`src/rtl/voting_panel_ctrl.sv`:
```
// voting_panel_ctrl
// Front-panel controller for the voting machine. Raw asynchronous candidate
// buttons are synchronised, debounced and edge-detected, then an FSM accepts
// exactly one vote per press-and-release cycle. It also keeps saturating
// per-candidate counters, tracks the leader and drives a selectable display
// bus.
module voting_panel_ctrl #(
   parameter int N_CAND       = 4,
   parameter int CNT_W        = 8,
   parameter int DEBOUNCE_CYC = 16,
   parameter int FLASH_CYC    = 8
) (
   input  logic                    clk,
   input  logic                    rst,
   input  logic                    enable,
   input  logic                    admin_mode,
   input  logic                    clear_cnt,
   input  logic [N_CAND-1:0]       btn,
   input  logic [2:0]              sel,
   output logic [N_CAND*CNT_W-1:0] count_bus,
   output logic [CNT_W-1:0]        disp,
   output logic                    valid_vote,
   output logic                    invalid_vote,
   output logic [2:0]              winner,
   output logic                    tie,
   output logic                    overflow,
   output logic                    vote_flash,
   output logic [1:0]              state_out
);

   localparam logic [1:0] S_IDLE   = 2'd0;
   localparam logic [1:0] S_ARMED  = 2'd1;
   localparam logic [1:0] S_LOCKED = 2'd2;
   localparam logic [1:0] S_ADMIN  = 2'd3;

   localparam int DB_W = $clog2(DEBOUNCE_CYC + 1);
   localparam int FL_W = $clog2(FLASH_CYC + 2);

   // Counter increment that sticks at the all-ones value.
   function automatic logic [CNT_W-1:0] sat_inc(input logic [CNT_W-1:0] v);
      return (&v) ? v : v + 1'b1;
   endfunction

   // Status word {overflow, tie, state, winner}, zero-padded or truncated
   // to the display width.
   function automatic logic [CNT_W-1:0] fit_status(input logic [6:0] s);
      return CNT_W'(s);
   endfunction

   logic [1:0]        state, state_nxt;
   logic [N_CAND-1:0] btn_sync_p0, btn_sync_p1;
   logic [N_CAND-1:0] btn_deb_p2, btn_deb_p3;
   logic [DB_W-1:0]   db_cnt [N_CAND];
   logic [N_CAND-1:0] press;
   logic [2:0]        n_press;
   logic              others_high;
   logic              accept, reject;
   logic [CNT_W-1:0]  cnt [N_CAND];
   logic [CNT_W-1:0]  lead_max;
   logic [2:0]        lead_idx;
   logic [2:0]        n_max;
   logic [FL_W-1:0]   fl_cnt;

   // ---- stage p0/p1: two-flop synchroniser on the raw pins ----
   // Bring the asynchronous buttons into the clk domain.
   always_ff @(posedge clk or posedge rst) begin
      if (rst) begin
         btn_sync_p0 <= '0;
         btn_sync_p1 <= '0;
      end else begin
         btn_sync_p0 <= btn;
         btn_sync_p1 <= btn_sync_p0;
      end
   end

   // ---- stage p2: debounced level, p3: its previous value ----
   // Flip the debounced level only after DEBOUNCE_CYC consecutive mismatches.
   always_ff @(posedge clk or posedge rst) begin
      if (rst) begin
         btn_deb_p2 <= '0;
         btn_deb_p3 <= '0;
         for (int i = 0; i < N_CAND; i++) db_cnt[i] <= '0;
      end else begin
         btn_deb_p3 <= btn_deb_p2;
         for (int i = 0; i < N_CAND; i++) begin
            if (btn_sync_p1[i] != btn_deb_p2[i]) begin
               if (db_cnt[i] == DB_W'(DEBOUNCE_CYC - 1)) begin
                  btn_deb_p2[i] <= ~btn_deb_p2[i];
                  db_cnt[i]     <= '0;
               end else begin
                  db_cnt[i] <= db_cnt[i] + 1'b1;
               end
            end else begin
               db_cnt[i] <= '0;
            end
         end
      end
   end

   assign press = btn_deb_p2 & ~btn_deb_p3;

   // Count new presses and detect any other button already held down.
   always_comb begin
      n_press = '0;
      for (int i = 0; i < N_CAND; i++) n_press = n_press + 3'(press[i]);
      others_high = |(btn_deb_p2 & ~press);
   end

   // A vote is judged only in ARMED; admin and disable take priority.
   assign accept = (state == S_ARMED) && enable && !admin_mode &&
                   (n_press == 3'd1) && !others_high;
   assign reject = (state == S_ARMED) && enable && !admin_mode &&
                   (press != '0) && ((n_press > 3'd1) || others_high);

   // Next-state selection with admin over disable over normal flow.
   always_comb begin
      state_nxt = state;
      if (admin_mode) begin
         state_nxt = S_ADMIN;
      end else if (!enable) begin
         state_nxt = S_IDLE;
      end else begin
         case (state)
            S_IDLE:   state_nxt = S_ARMED;
            S_ARMED:  if (accept || reject) state_nxt = S_LOCKED;
            S_LOCKED: if (btn_deb_p2 == '0) state_nxt = S_ARMED;
            S_ADMIN:  state_nxt = S_IDLE;
            default:  state_nxt = S_IDLE;
         endcase
      end
   end

   // ---- decision stage: state, pulses and counters share one edge ----
   // Register FSM state and the one-cycle accept/reject pulses.
   always_ff @(posedge clk or posedge rst) begin
      if (rst) begin
         state        <= S_IDLE;
         valid_vote   <= 1'b0;
         invalid_vote <= 1'b0;
      end else begin
         state        <= state_nxt;
         valid_vote   <= accept;
         invalid_vote <= reject;
      end
   end

   // Saturating vote counters with sticky overflow and admin clear.
   always_ff @(posedge clk or posedge rst) begin
      if (rst) begin
         for (int i = 0; i < N_CAND; i++) cnt[i] <= '0;
         overflow <= 1'b0;
      end else if ((state == S_ADMIN) && clear_cnt) begin
         for (int i = 0; i < N_CAND; i++) cnt[i] <= '0;
         overflow <= 1'b0;
      end else if (accept) begin
         for (int i = 0; i < N_CAND; i++) begin
            if (press[i]) begin
               cnt[i] <= sat_inc(cnt[i]);
               if (&cnt[i]) overflow <= 1'b1;
            end
         end
      end
   end

   // Find the maximum count, its lowest index and how many share it.
   always_comb begin
      lead_max = cnt[0];
      lead_idx = '0;
      for (int i = 1; i < N_CAND; i++) begin
         if (cnt[i] > lead_max) begin
            lead_max = cnt[i];
            lead_idx = 3'(i);
         end
      end
      n_max = '0;
      for (int i = 0; i < N_CAND; i++) begin
         if (cnt[i] == lead_max) n_max = n_max + 3'd1;
      end
   end

   // ---- leader stage: one cycle behind the counters ----
   // Register winner and tie; all-zero counts read as a tie.
   always_ff @(posedge clk or posedge rst) begin
      if (rst) begin
         winner <= '0;
         tie    <= 1'b1;
      end else begin
         winner <= lead_idx;
         tie    <= (n_max > 3'd1) || (lead_max == '0);
      end
   end

   // Stretch each accepted vote into a FLASH_CYC-long indicator.
   always_ff @(posedge clk or posedge rst) begin
      if (rst) begin
         fl_cnt <= '0;
      end else if (accept) begin
         fl_cnt <= FL_W'(FLASH_CYC);
      end else if (fl_cnt != '0) begin
         fl_cnt <= fl_cnt - 1'b1;
      end
   end

   assign vote_flash = (fl_cnt != '0);
   assign state_out  = state;

   // Flatten the counter array onto the output bus.
   always_comb begin
      count_bus = '0;
      for (int i = 0; i < N_CAND; i++) count_bus[i*CNT_W +: CNT_W] = cnt[i];
   end

   // Display mux: a counter, the status word, or zero.
   always_comb begin
      disp = '0;
      for (int i = 0; i < N_CAND; i++) begin
         if (sel == 3'(i)) disp = cnt[i];
      end
      if (sel == 3'(N_CAND)) disp = fit_status({overflow, tie, state, winner});
   end

endmodule

```
`config.mk`:
```
export PLATFORM = ihp-sg13g2
export DESIGN_NAME = voting_panel_ctrl
export DESIGN_NICKNAME = d
export VERILOG_FILES = /design/src/rtl/voting_panel_ctrl.sv
export SDC_FILE = /design/constraint.sdc
export NUM_CORES = 1
export LEC_CHECK = 0
export CAP_MARGIN = 20
export CORE_AREA = 24 24 173 176
export CTS_BUF_LIST = sg13g2_buf_2
export CTS_CLUSTER_SIZE = 7
export DETAILED_ROUTE_END_ITERATION = 10
export DIE_AREA = 0 0 197 200
export DONT_BUFFER_PORTS = 1
export GPL_TIMING_DRIVEN = 0
export PLACE_DENSITY = 0.69
export SLEW_MARGIN = 25
export SYNTH_ARGS = -nofsm -noshare
export SYNTH_HDL_FRONTEND = slang
export SYNTH_SLANG_ARGS = --single-unit
export TNS_END_PERCENT = 50
```
`constraint.sdc`:
```
create_clock -name clk -period 3.35 [get_ports clk]
set_clock_uncertainty 0.15 [all_clocks]
set_input_delay 0 -clock clk [delete_from_list [all_inputs] [get_ports clk]]
set_output_delay 0 -clock clk [all_outputs]
set_load 0.05 [all_outputs]
```
### After elaboration in Yosys (flattened, before gate mapping)

Cells that the tools add are included.

* output and inout port bits: 50
* register bits: 81
* logic and storage cells: 164

* bitwise gates (word level): 8
* add/sub/neg operators: 15
* magnitude comparators: 5
* equal/unequal tests: 26
* reductions and logical operators: 38
* mux-type cells: 50

Operators by type and width (number)
* 8-bit two-way mux: 16
* 32-bit two-way mux: 2
* 5-bit two-way mux: 8
* 8-bit by 1-bit adder with 8-bit output, second input constant: 4
* 8-bit equality test: 4
* 8-bit AND reduction: 4
* 8-bit greater-than comparator: 3
* 5-bit by 1-bit adder with 5-bit output, second input constant: 4
* 5-bit by 4-bit equality test with 1-bit output, second input constant: 4
* 3-bit two-way mux: 5
* 1-bit two-way mux: 12
* 3-bit AND reduction: 4
* 2-bit nonzero test: 6
* 2-bit AND reduction: 5
* 3-bit by 1-bit adder with 3-bit output, second input constant: 3
* 4-bit AND: 2
* 8-bit logical NOT: 1
* 2-bit two-way mux: 4
* 4-bit two-way mux: 2
* 2-bit != test, second input constant: 4
* 4-bit NOT: 2
* 2-bit one-hot mux with 4 select lines: 1
* 4-bit nonzero test: 2
* 1-bit logical AND: 7
* other kinds (20): 33

### Logic depth before layout (Yosys ltp)

Gate-level depths: netlist of the first run.

* depth in word-level cells: 16
* depth in mapped cells: 24

### Least setup slack after synthesis of the first run

Ideal clock, no wire load.

* kind: flip-flop to flip-flop
* start point: reg cnt (netlist bit count_bus[15])
* end point: reg tie
* cell stages (with the launch flop): 23
* slack: 0.038 ns
* path buffers: 5
* data arrival time: 3.034 ns
* period minus slack after synthesis: 3.312 ns
* path through: dfrbpq_1 > buf_16 > xor2_1 > a221oi_1 > and2_1 > a221oi_1 > buf_4 > buf_8 > mux2_1 > nand3_1 > nand4_1 > a22oi_1 > buf_8 > mux2_1 > xnor2_1 > a221oi_1 > a21o_1 > buf_4 > mux2_2 > a221oi_1 > a22oi_1 > o21ai_1 > a22oi_1

* longest elaborated chain between the ends: 16
* elaborated cells on any way between the ends: 20
* those cells by class: add/sub: 3; order compare: 4; eq/ne: 4; mux: 7; reduce/logical: 2

RTL lines
* from (decl): RTL line 58 `logic [CNT_W-1:0] cnt [N_CAND];`
* from (signal, indexed assignment): RTL line 158 `cnt[i] <= sat_inc(cnt[i]);`
* 8-bit greater-than comparator: RTL line 170 `if (cnt[i] > lead_max) begin`
* 8-bit two-way mux: RTL line 170
* 8-bit greater-than comparator: RTL line 170
* 8-bit two-way mux: RTL line 170
* 8-bit greater-than comparator: RTL line 170
* 8-bit two-way mux: RTL line 170
* 8-bit equality test: RTL line 177 `if (cnt[i] == lead_max) n_max = n_max + 3'd1;`
* 1-bit two-way mux: RTL line 177
* 3-bit by 1-bit adder with 3-bit output: RTL line 177
* 3-bit two-way mux: RTL line 177
* 3-bit by 1-bit adder with 3-bit output: RTL line 177
* 3-bit two-way mux: RTL line 177
* 3-bit by 1-bit adder with 3-bit output: RTL line 177
* 3-bit two-way mux: RTL line 177
* 3-bit by 1-bit greater-than comparator with 1-bit output: RTL line 189 `tie <= (n_max > 3'd1) || (lead_max == '0);`
* 1-bit logical OR *: RTL line 189
* to (signal assigned): RTL line 189
* to (decl): RTL line 25 `output logic tie,`

Every way passes the cells marked *; elsewhere a longest branch is shown, timed or not.
A chain may end at the register's enable or synchronous reset.

### Final worst setup path of the first run

* start point: reg cnt (netlist bit count_bus[10])
* end point: reg tie

The elaborated chain is that of the path after synthesis.

==> results of run 1 <==
[timing repair]
action,4_1_cts,5_1_grt
setup buffers,54,9
pin swaps,21,18
resized for setup,67,29
endpoints found under the setup margin,3,3
hold buffers,13,1
endpoints found under the hold margin,27,1
[flip-flops by register name, indices dropped and copies added, names as in the netlist]
register      count
overflow          1
state_out         2
valid_vote        1
winner            2
count_bus        32
tie               1
btn_sync_p0       4
btn_sync_p1       4
btn_deb_p2        4
db_cnt           20
invalid_vote      1
fl_cnt            4
btn_deb_p3        4
[routing by layer]
metal   up-vias  track usage  wire [µm]
Metal1     2519            -          -
Metal2     2499        0.222      12500
Metal3      352        0.125      10400
Metal4        6       0.0115       2600
Metal5        -            0         41
[area by class of cell]
| cell class | instances | area, µm² | share of cell area |
|---|---|---|---|
| sequential | 80 | 3950 | 0.345 |
| multi-input combinational | 484 | 5220 | 0.457 |
| inverter | 38 | 240 | 0.0209 |
| timing repair buffer | 111 | 1190 | 0.104 |
| buffer | 48 | 680 | 0.0595 |
| clock buffer | 17 | 154 | 0.0135 |
| tie | 1 | 7.26 | 0.000634 |
[critical path, delay by kind of cell, from the launching register on]
family	cells	cell delay (ns)
and+or+nand+nor	7	0.68
DFF	1	0.28
buffers and inverters	11	1.07
AOI/OAI and AO/OA	7	1.05
muxes	3	0.46
[power groups by stage]
stage	sequential (W)	clock (W)	combinational, W
2_1_floorplan	0.00135	0	0.0000719
3_3_place_gp	0.00136	0	0.0000839
3_5_place_dp	0.00136	0	0.0000953
4_1_cts	0.00133	0.000319	0.000107
5_1_grt	0.00133	0.000362	0.000118
6_report	0.00133	0.000307	0.000107
[cells by family (layout without fill, tap and decap cells)]
| group | after synthesis | in the layout | share of synthesized area |
|---|---|---|---|
| flip-flops | 80 | 80 | 0.398 |
| AO/OA/AOI/OAI | 116 | 116 | 0.121 |
| other | 1 | 1 | 0.000737 |
| multiplexers | 39 | 39 | 0.0764 |
| AND/OR/NAND/NOR | 259 | 259 | 0.223 |
| buffers and inverters | 86 | 214 | 0.0781 |
| XOR/XNOR | 70 | 70 | 0.103 |
[metrics by stage]
step | cell area, µm² | std cells | setup slack [ns] | total power, W | hold WS, ns
4_1_cts | 11300 | 774 | -0.352 | 0.00176 | 0.00920
6_report | 11400 | 779 | -0.451 | 0.00175 | 0.0493
3_3_place_gp | 9850 | 651 | -0.487 | 0.00144 | -0.118
3_5_place_dp | 10100 | 692 | -1.74 | 0.00145 | -0.118
5_1_grt | 11400 | 779 | -0.591 | 0.00181 | 0.0103
2_1_floorplan | 9850 | 651 | 0.0382 | 0.00143 | -0.118
[how the worst min path moves through the flow]
stage / start / slack, ns / end / cells after the start
floorplan: btn[0] / -0.12 / btn_sync_p0[0]$_DFF_PP0_ / 0
global placement: btn[2] / -0.12 / btn_sync_p0[2]$_DFF_PP0_ / 0
detailed placement: btn[2] / -0.12 / btn_sync_p0[2]$_DFF_PP0_ / 0
CTS: admin_mode / 0.009 / state_out[0]$_DFFE_PP0P_ / 2
global route: enable / 0.01 / state_out[0]$_DFFE_PP0P_ / 2
finish: btn_sync_p0[3]$_DFF_PP0_ / 0.05 / btn_sync_p1[3]$_DFF_PP0_ / 0
[layout by cell type (no fill, tap or decap), types with 9 or more instances in the layout]
| cell | netlist | final |
|---|---|---|
| buf_1 | 30 | 112 |
| nor2_1 | 80 | 80 |
| dfrbpq_1 | 80 | 64 |
| xnor2_1 | 58 | 58 |
| nand2_1 | 57 | 53 |
| o21ai_1 | 49 | 49 |
| inv_1 | 35 | 30 |
| mux2_1 | 34 | 30 |
| a22oi_1 | 27 | 27 |
| nand3_1 | 24 | 24 |
| buf_2 | 3 | 22 |
| a21oi_1 | 21 | 21 |
| nand2b_1 | 18 | 18 |
| dfrbpq_2 | 0 | 16 |
| buf_8 | 7 | 14 |
| dlygate4sd3_1 | 0 | 14 |
| nor3_1 | 16 | 13 |
| nor2b_1 | 12 | 12 |
| nand4_1 | 12 | 12 |
| xor2_1 | 12 | 12 |
| and2_1 | 11 | 10 |
| and3_1 | 9 | 9 |
| a221oi_1 | 9 | 9 |
==> results.ini, run 1 <==
[timing]
relSlewSlack = 0.741
rsz0062_at_grt = true
setup_tns_ns = -0.750
finalHoldViolCount = 0
finalCritPeriodShare = 1.13
drv_fanout = 1
slew_violations = 0
setup_violations = 2
fmax_ghz = 0.263
layout_setup_ws_ns = -0.451
final.min_clock_period_ns = 3.80
worst_pin_slew_ns = 0.649

[detailed_routing]
first_pass_iters = 5
first_iter_violations = 526
wl_per_cell_um = 32.8
ant_nets = 0
viasPerCell = 6.90
dr_total_vias = 5376
routed_wl_um = 25600
drc_errors = 0

[synthesis]
syn_nets = 663
synth_common_cells = 80 x dfrbpq_1, 80 x nor2_1, 58 x xnor2_1, 57 x nand2_1, 49 x o21ai_1
ys_types = 35
ys_seq_elements = 80
ys_seq_area_frac = 0.398
yosys_warnings = 1
synthFlopType = dfrbpq_1
ys_top_cells_by_area = dfrbpq_1 40%, xnor2_1 8.5%, mux2_1 6.3%
avgSynthCellArea_um2 = 15.1
yosysTopAreaCell = dfrbpq_1
syn_inst = 651
syn-cell-area_um2 = 9850
synth_top_area_share = 0.398

[worst_hold_path]
min_path_type = flop to flop

[power_and_ir_drop]
power_frac_clock = 0.176
leakage_nw = 725
p_per_area_nw_per_um2 = 153
power_frac_seq = 0.763
p_int_w = 0.00145
peakVddDrop_uv = 1960
pwr-share-comb = 0.061
swShare = 0.168
switchingPower_w = 0.000294

[critical_path]
required_ns = 3.41
reg2reg_depth = 28
cp-end-kind = flop
path_max_fanout = 8
cpPeakStageDelay_ns = 0.28
crit_end = tie$_DFF_PP1_
r2r_end = tie$_DFF_PP1_
cp_common_cell = buf_1
r2r_start = count_bus[10]$_DFFE_PP0P_
cp-startpoint = count_bus[10]$_DFFE_PP0P_
reg2reg_setup_slack_ns = -0.45
critPathKind = flop to flop
slowest_stage = dfrbpq_2
critPathLaunchType = flop
critical_path_arrival_ns = 3.86

[outcome]
violations = fanout limit, setup timing
status = finished, violations left

[die]
die-area_um2 = 39400
design.core.area_um2 = 21900
start_util = 0.449
fp-row-count = 39
io_pins = 62
fp.dieW_um = 197
tapcell.inserted = 0
die_y_um = 200

[clock_tree]
insertion_delay_ns = 0.33
cts-buffers-inserted = 17
cts-root-buf = buf_2
htreeDepth = 4
numClockSinks = 80
cts_tree = built
cts_buffer_depth = 2
path_clk_slew_ns = 0.08

[finish]
drive_above_1_share = 0.119
nNetsFinal = 793
insertedDiodeCount = 0
fin_util = 0.522
area_growth_pct = 16.1
nFillCells = 1233

[place]
io_buffers = 0
gp_congestion = 0.530
dp_hpwl_um = 19100

[global_route]
grt_first_pass_wirelength_um = 37800
grt_pass1_vias = 5110
grt.total_usage = 0.0862
overflow = 0
grt_antenna_before_repair = 0
grt_max_degree = 17

[run]
cap_violations = 0

Power figures use the tool's default switching activity.
==> run 2, diff against run 1 <==
==> constraint.sdc (replaced) <==
create_clock -name clk -period 3.35 [get_ports clk]
set_clock_uncertainty 0.15 [all_clocks]
set_input_delay 0.1675 -clock clk [delete_from_list [all_inputs] [get_ports clk]]
set_output_delay 0.1675 -clock clk [all_outputs]
set_load 0.05 [all_outputs]
==> run 2 against run 1 <==
Setup slack better by 0.018 ns. Global-route usage hardly changed. Total power is 0.15% lower. Critical path depth is 4 lower. Core utilization is 0.22 points lower. Die area stayed put. Via count is 0.71% lower. Sequential share of layout area is 0.15 points higher. Combinational power hardly changed. The run still ends with fanout limit, setup timing unresolved. Final cell count is 0.39% lower.
==> results.ini, run 2 (synthesized netlist as in run 1, its figures left out) <==
[power_and_ir_drop]
p_per_area_nw_per_um2 = 153  ; +0.28%
power_frac_seq = 0.765  ; +0.002
p_int_w = 0.00145  ; -0.12%
swShare = 0.168  ; -0.000214
peakVddDrop_uv = 1980  ; +1.2%
switchingPower_w = 0.000293  ; -0.28%
pwr-share-comb = 0.060  ; about the same
leakage_nw = 727  ; +0.22%
power_frac_clock = 0.175  ; about the same

[clock_tree]
cts-root-buf = buf_2
path_clk_slew_ns = 0.08  ; about the same
htreeDepth = 4  ; unchanged
cts-buffers-inserted = 17  ; unchanged
numClockSinks = 80  ; unchanged
insertion_delay_ns = 0.33  ; about the same
cts_buffer_depth = 2  ; unchanged
cts_tree = built

[finish]
stdcell_area_um2 = 11400  ; -0.43%
nFillCells = 1238  ; +0.41%
final_common_cell = buf_1
insertedDiodeCount = 0  ; unchanged
multi_input_area_um2 = 5220  ; unchanged
final_cell_mix = 112 x buf_1, 80 x nor2_1, 64 x dfrbpq_1
area_growth_pct = 15.6
largest_register_ff_count = 32  ; unchanged
regArea_um2 = 3950  ; unchanged
fin_util = 0.519  ; -0.00223
nNetsFinal = 790  ; -0.38%
drive_above_1_share = 0.120  ; +0.000462

[critical_path]
path_max_fanout = 8  ; unchanged
cp.buffers_inverters = 7  ; -4
reg2reg_depth = 24  ; -14%
crit_family = compound AO/OA/AOI/OAI gates
required_ns = 3.41  ; about the same
slowest_stage = dfrbpq_2
cpPeakStageDelay_ns = 0.28  ; about the same
critPathKind = flop to flop
r2r_start = count_bus[10]$_DFFE_PP0P_
critPathLaunchType = flop
reg2reg_setup_slack_ns = -0.43  ; +0.02 ns
r2r_end = tie$_DFF_PP1_
critical_path_arrival_ns = 3.84  ; -0.02 ns
path_cells = buf_4, nand2b_1, nand4_1, nand3_1, a221oi_1, buf_4, buf_16, mux2_1, a21oi_2, nand4_1, a22oi_1, buf_8, buf_16, mux2_2, xnor2_1, a221oi_1, a21o_1, buf_8, buf_2, mux2_2, a221oi_1, a22oi_1, o21ai_1, a22oi_1
cp-end-kind = flop

[global_route]
grt_max_degree = 17  ; unchanged
grt_pass1_vias = 5091  ; -0.37%
grt_first_pass_wirelength_um = 37800  ; -0.13%
overflow = 0  ; unchanged
grt.total_usage = 0.0862  ; about the same
grt_antenna_before_repair = 0  ; unchanged

[run]
cap_violations = 0  ; unchanged

[worst_hold_path]
min_path_cells = 0  ; unchanged
worstHoldEndpoint = btn_sync_p1[3]$_DFF_PP0_
min_path_type = flop to flop
hold_start = btn_sync_p0[3]$_DFF_PP0_

[die]
die_y_um = 200  ; unchanged
io_pins = 62  ; unchanged
fp-row-count = 39  ; unchanged
tapcell.inserted = 0  ; unchanged
start_util = 0.449  ; unchanged
design.core.area_um2 = 21900  ; unchanged
fp.dieW_um = 197  ; unchanged
die-area_um2 = 39400  ; unchanged

[outcome]
violations = fanout limit, setup timing
status = finished, violations left

[timing]
rsz0062_at_grt = true
finalCritPeriodShare = 1.13  ; -0.00532
worst_pin_slew_ns = 0.628  ; -0.0206 ns
setup_violations = 2  ; unchanged
slew_violations = 0  ; unchanged
drv_fanout = 1  ; unchanged
layout_setup_ws_ns = -0.433  ; +0.0178 ns
relSlewSlack = 0.750  ; +0.00820
fmax_ghz = 0.264  ; +0.47%
final.min_clock_period_ns = 3.78  ; -0.0178 ns
finalHoldViolCount = 0  ; unchanged

[place]
gp_congestion = 0.530  ; unchanged
io_buffers = 0  ; unchanged
dp_hpwl_um = 19100  ; unchanged
place_area_um2 = 10100  ; unchanged

[detailed_routing]
drc_errors = 0  ; unchanged
routed_wl_um = 25500  ; -0.21%
first_iter_violations = 525  ; -0.19%
viasPerCell = 6.88  ; -0.32%
wl_per_cell_um = 32.9  ; +0.17%
first_pass_iters = 5  ; unchanged
ant_nets = 0  ; unchanged
dr_total_vias = 5338  ; -0.71%

-- run 2: cell types whose count changed in the layout (fill, tap and decap cells not counted) --
cell           before  now
dlygate4sd3_1      14   11
-- run 2: worst max-delay path by stage --
stage | startpoint | endpoint | slack [ns] | cells after the start
6_report | count_bus[10]$_DFFE_PP0P_ | tie$_DFF_PP1_ | -0.43 | 24
5_1_grt | count_bus[11]$_DFFE_PP0P_ | tie$_DFF_PP1_ | -0.59 | 26
4_1_cts | count_bus[15]$_DFFE_PP0P_ | tie$_DFF_PP1_ | -0.35 | 28
3_5_place_dp | count_bus[0]$_DFFE_PP0P_ | tie$_DFF_PP1_ | -1.74 | 28
3_3_place_gp | count_bus[0]$_DFFE_PP0P_ | tie$_DFF_PP1_ | -0.49 | 22
2_1_floorplan | count_bus[15]$_DFFE_PP0P_ | tie$_DFF_PP1_ | 0.04 | 22
-- run 2: final cells by class --
type | instances | area share
Multi-Input combinational cell | 484 | 0.459
Sequential cell | 80 | 0.347
Timing Repair Buffer | 108 | 0.0999
Buffer | 48 | 0.0597
Inverter | 38 | 0.0210
Clock buffer | 17 | 0.0135
Tie cell | 1 | 0.000637
-- run 2: metrics by stage --
stage	cells	TNS [ns]	hold WS, ns	total power (W)	setup WS (ns)
CTS	769	-0.495	0.00281	0.00175	-0.352
detailed placement	692	-4.39	0.0342	0.00145	-1.74
floorplan	651	0	0.0336	0.00143	0.0382
global route	776	-1.03	0.00683	0.00181	-0.591
global placement	651	-0.766	0.0350	0.00144	-0.487
finish	776	-0.711	0.0494	0.00174	-0.433
-- run 2: layer usage --
layer,track usage,wire length (µm),vias to the layer above
Metal1,-,-,2514
Metal2,0.221,12600,2464
Metal3,0.125,10300,348
Metal4,0.0115,2540,12
Metal5,0,71,-
-- run 2: worst reg2reg max path, stage by stage (launching register included) --
cell,delay (ns)
dfrbpq_2,0.28
buf_4,0.13
nand2b_1,0.10
nand4_1,0.06
nand3_1,0.10
a221oi_1,0.18
buf_4,0.16
buf_16,0.08
mux2_1,0.22
a21oi_2,0.11
nand4_1,0.16
a22oi_1,0.19
buf_8,0.13
buf_16,0.07
mux2_2,0.19
xnor2_1,0.11
a221oi_1,0.17
a21o_1,0.20
buf_8,0.10
buf_2,0.09
mux2_2,0.20
a221oi_1,0.17
a22oi_1,0.12
o21ai_1,0.13
a22oi_1,0.10
-- run 2: repair_timing --
action | in CTS | in global routing
setup endpoints to repair | 3 | 3
pin swaps | 21 | 18
gates resized for setup | 67 | 29
hold endpoints to repair | 8 | 4
hold buffers | 8 | 3
gates cloned | 0 | 0
setup buffers | 54 | 9
-- run 2: power groups by stage --
stage                     Sequential, W  Combinational, W  Clock [W]
after detailed placement        0.00136         0.0000953          0
after CTS                       0.00133          0.000103   0.000319
after global routing            0.00133          0.000116   0.000362
after floorplan                 0.00135         0.0000719          0
after global placement          0.00136         0.0000839          0
final                           0.00133          0.000105   0.000306
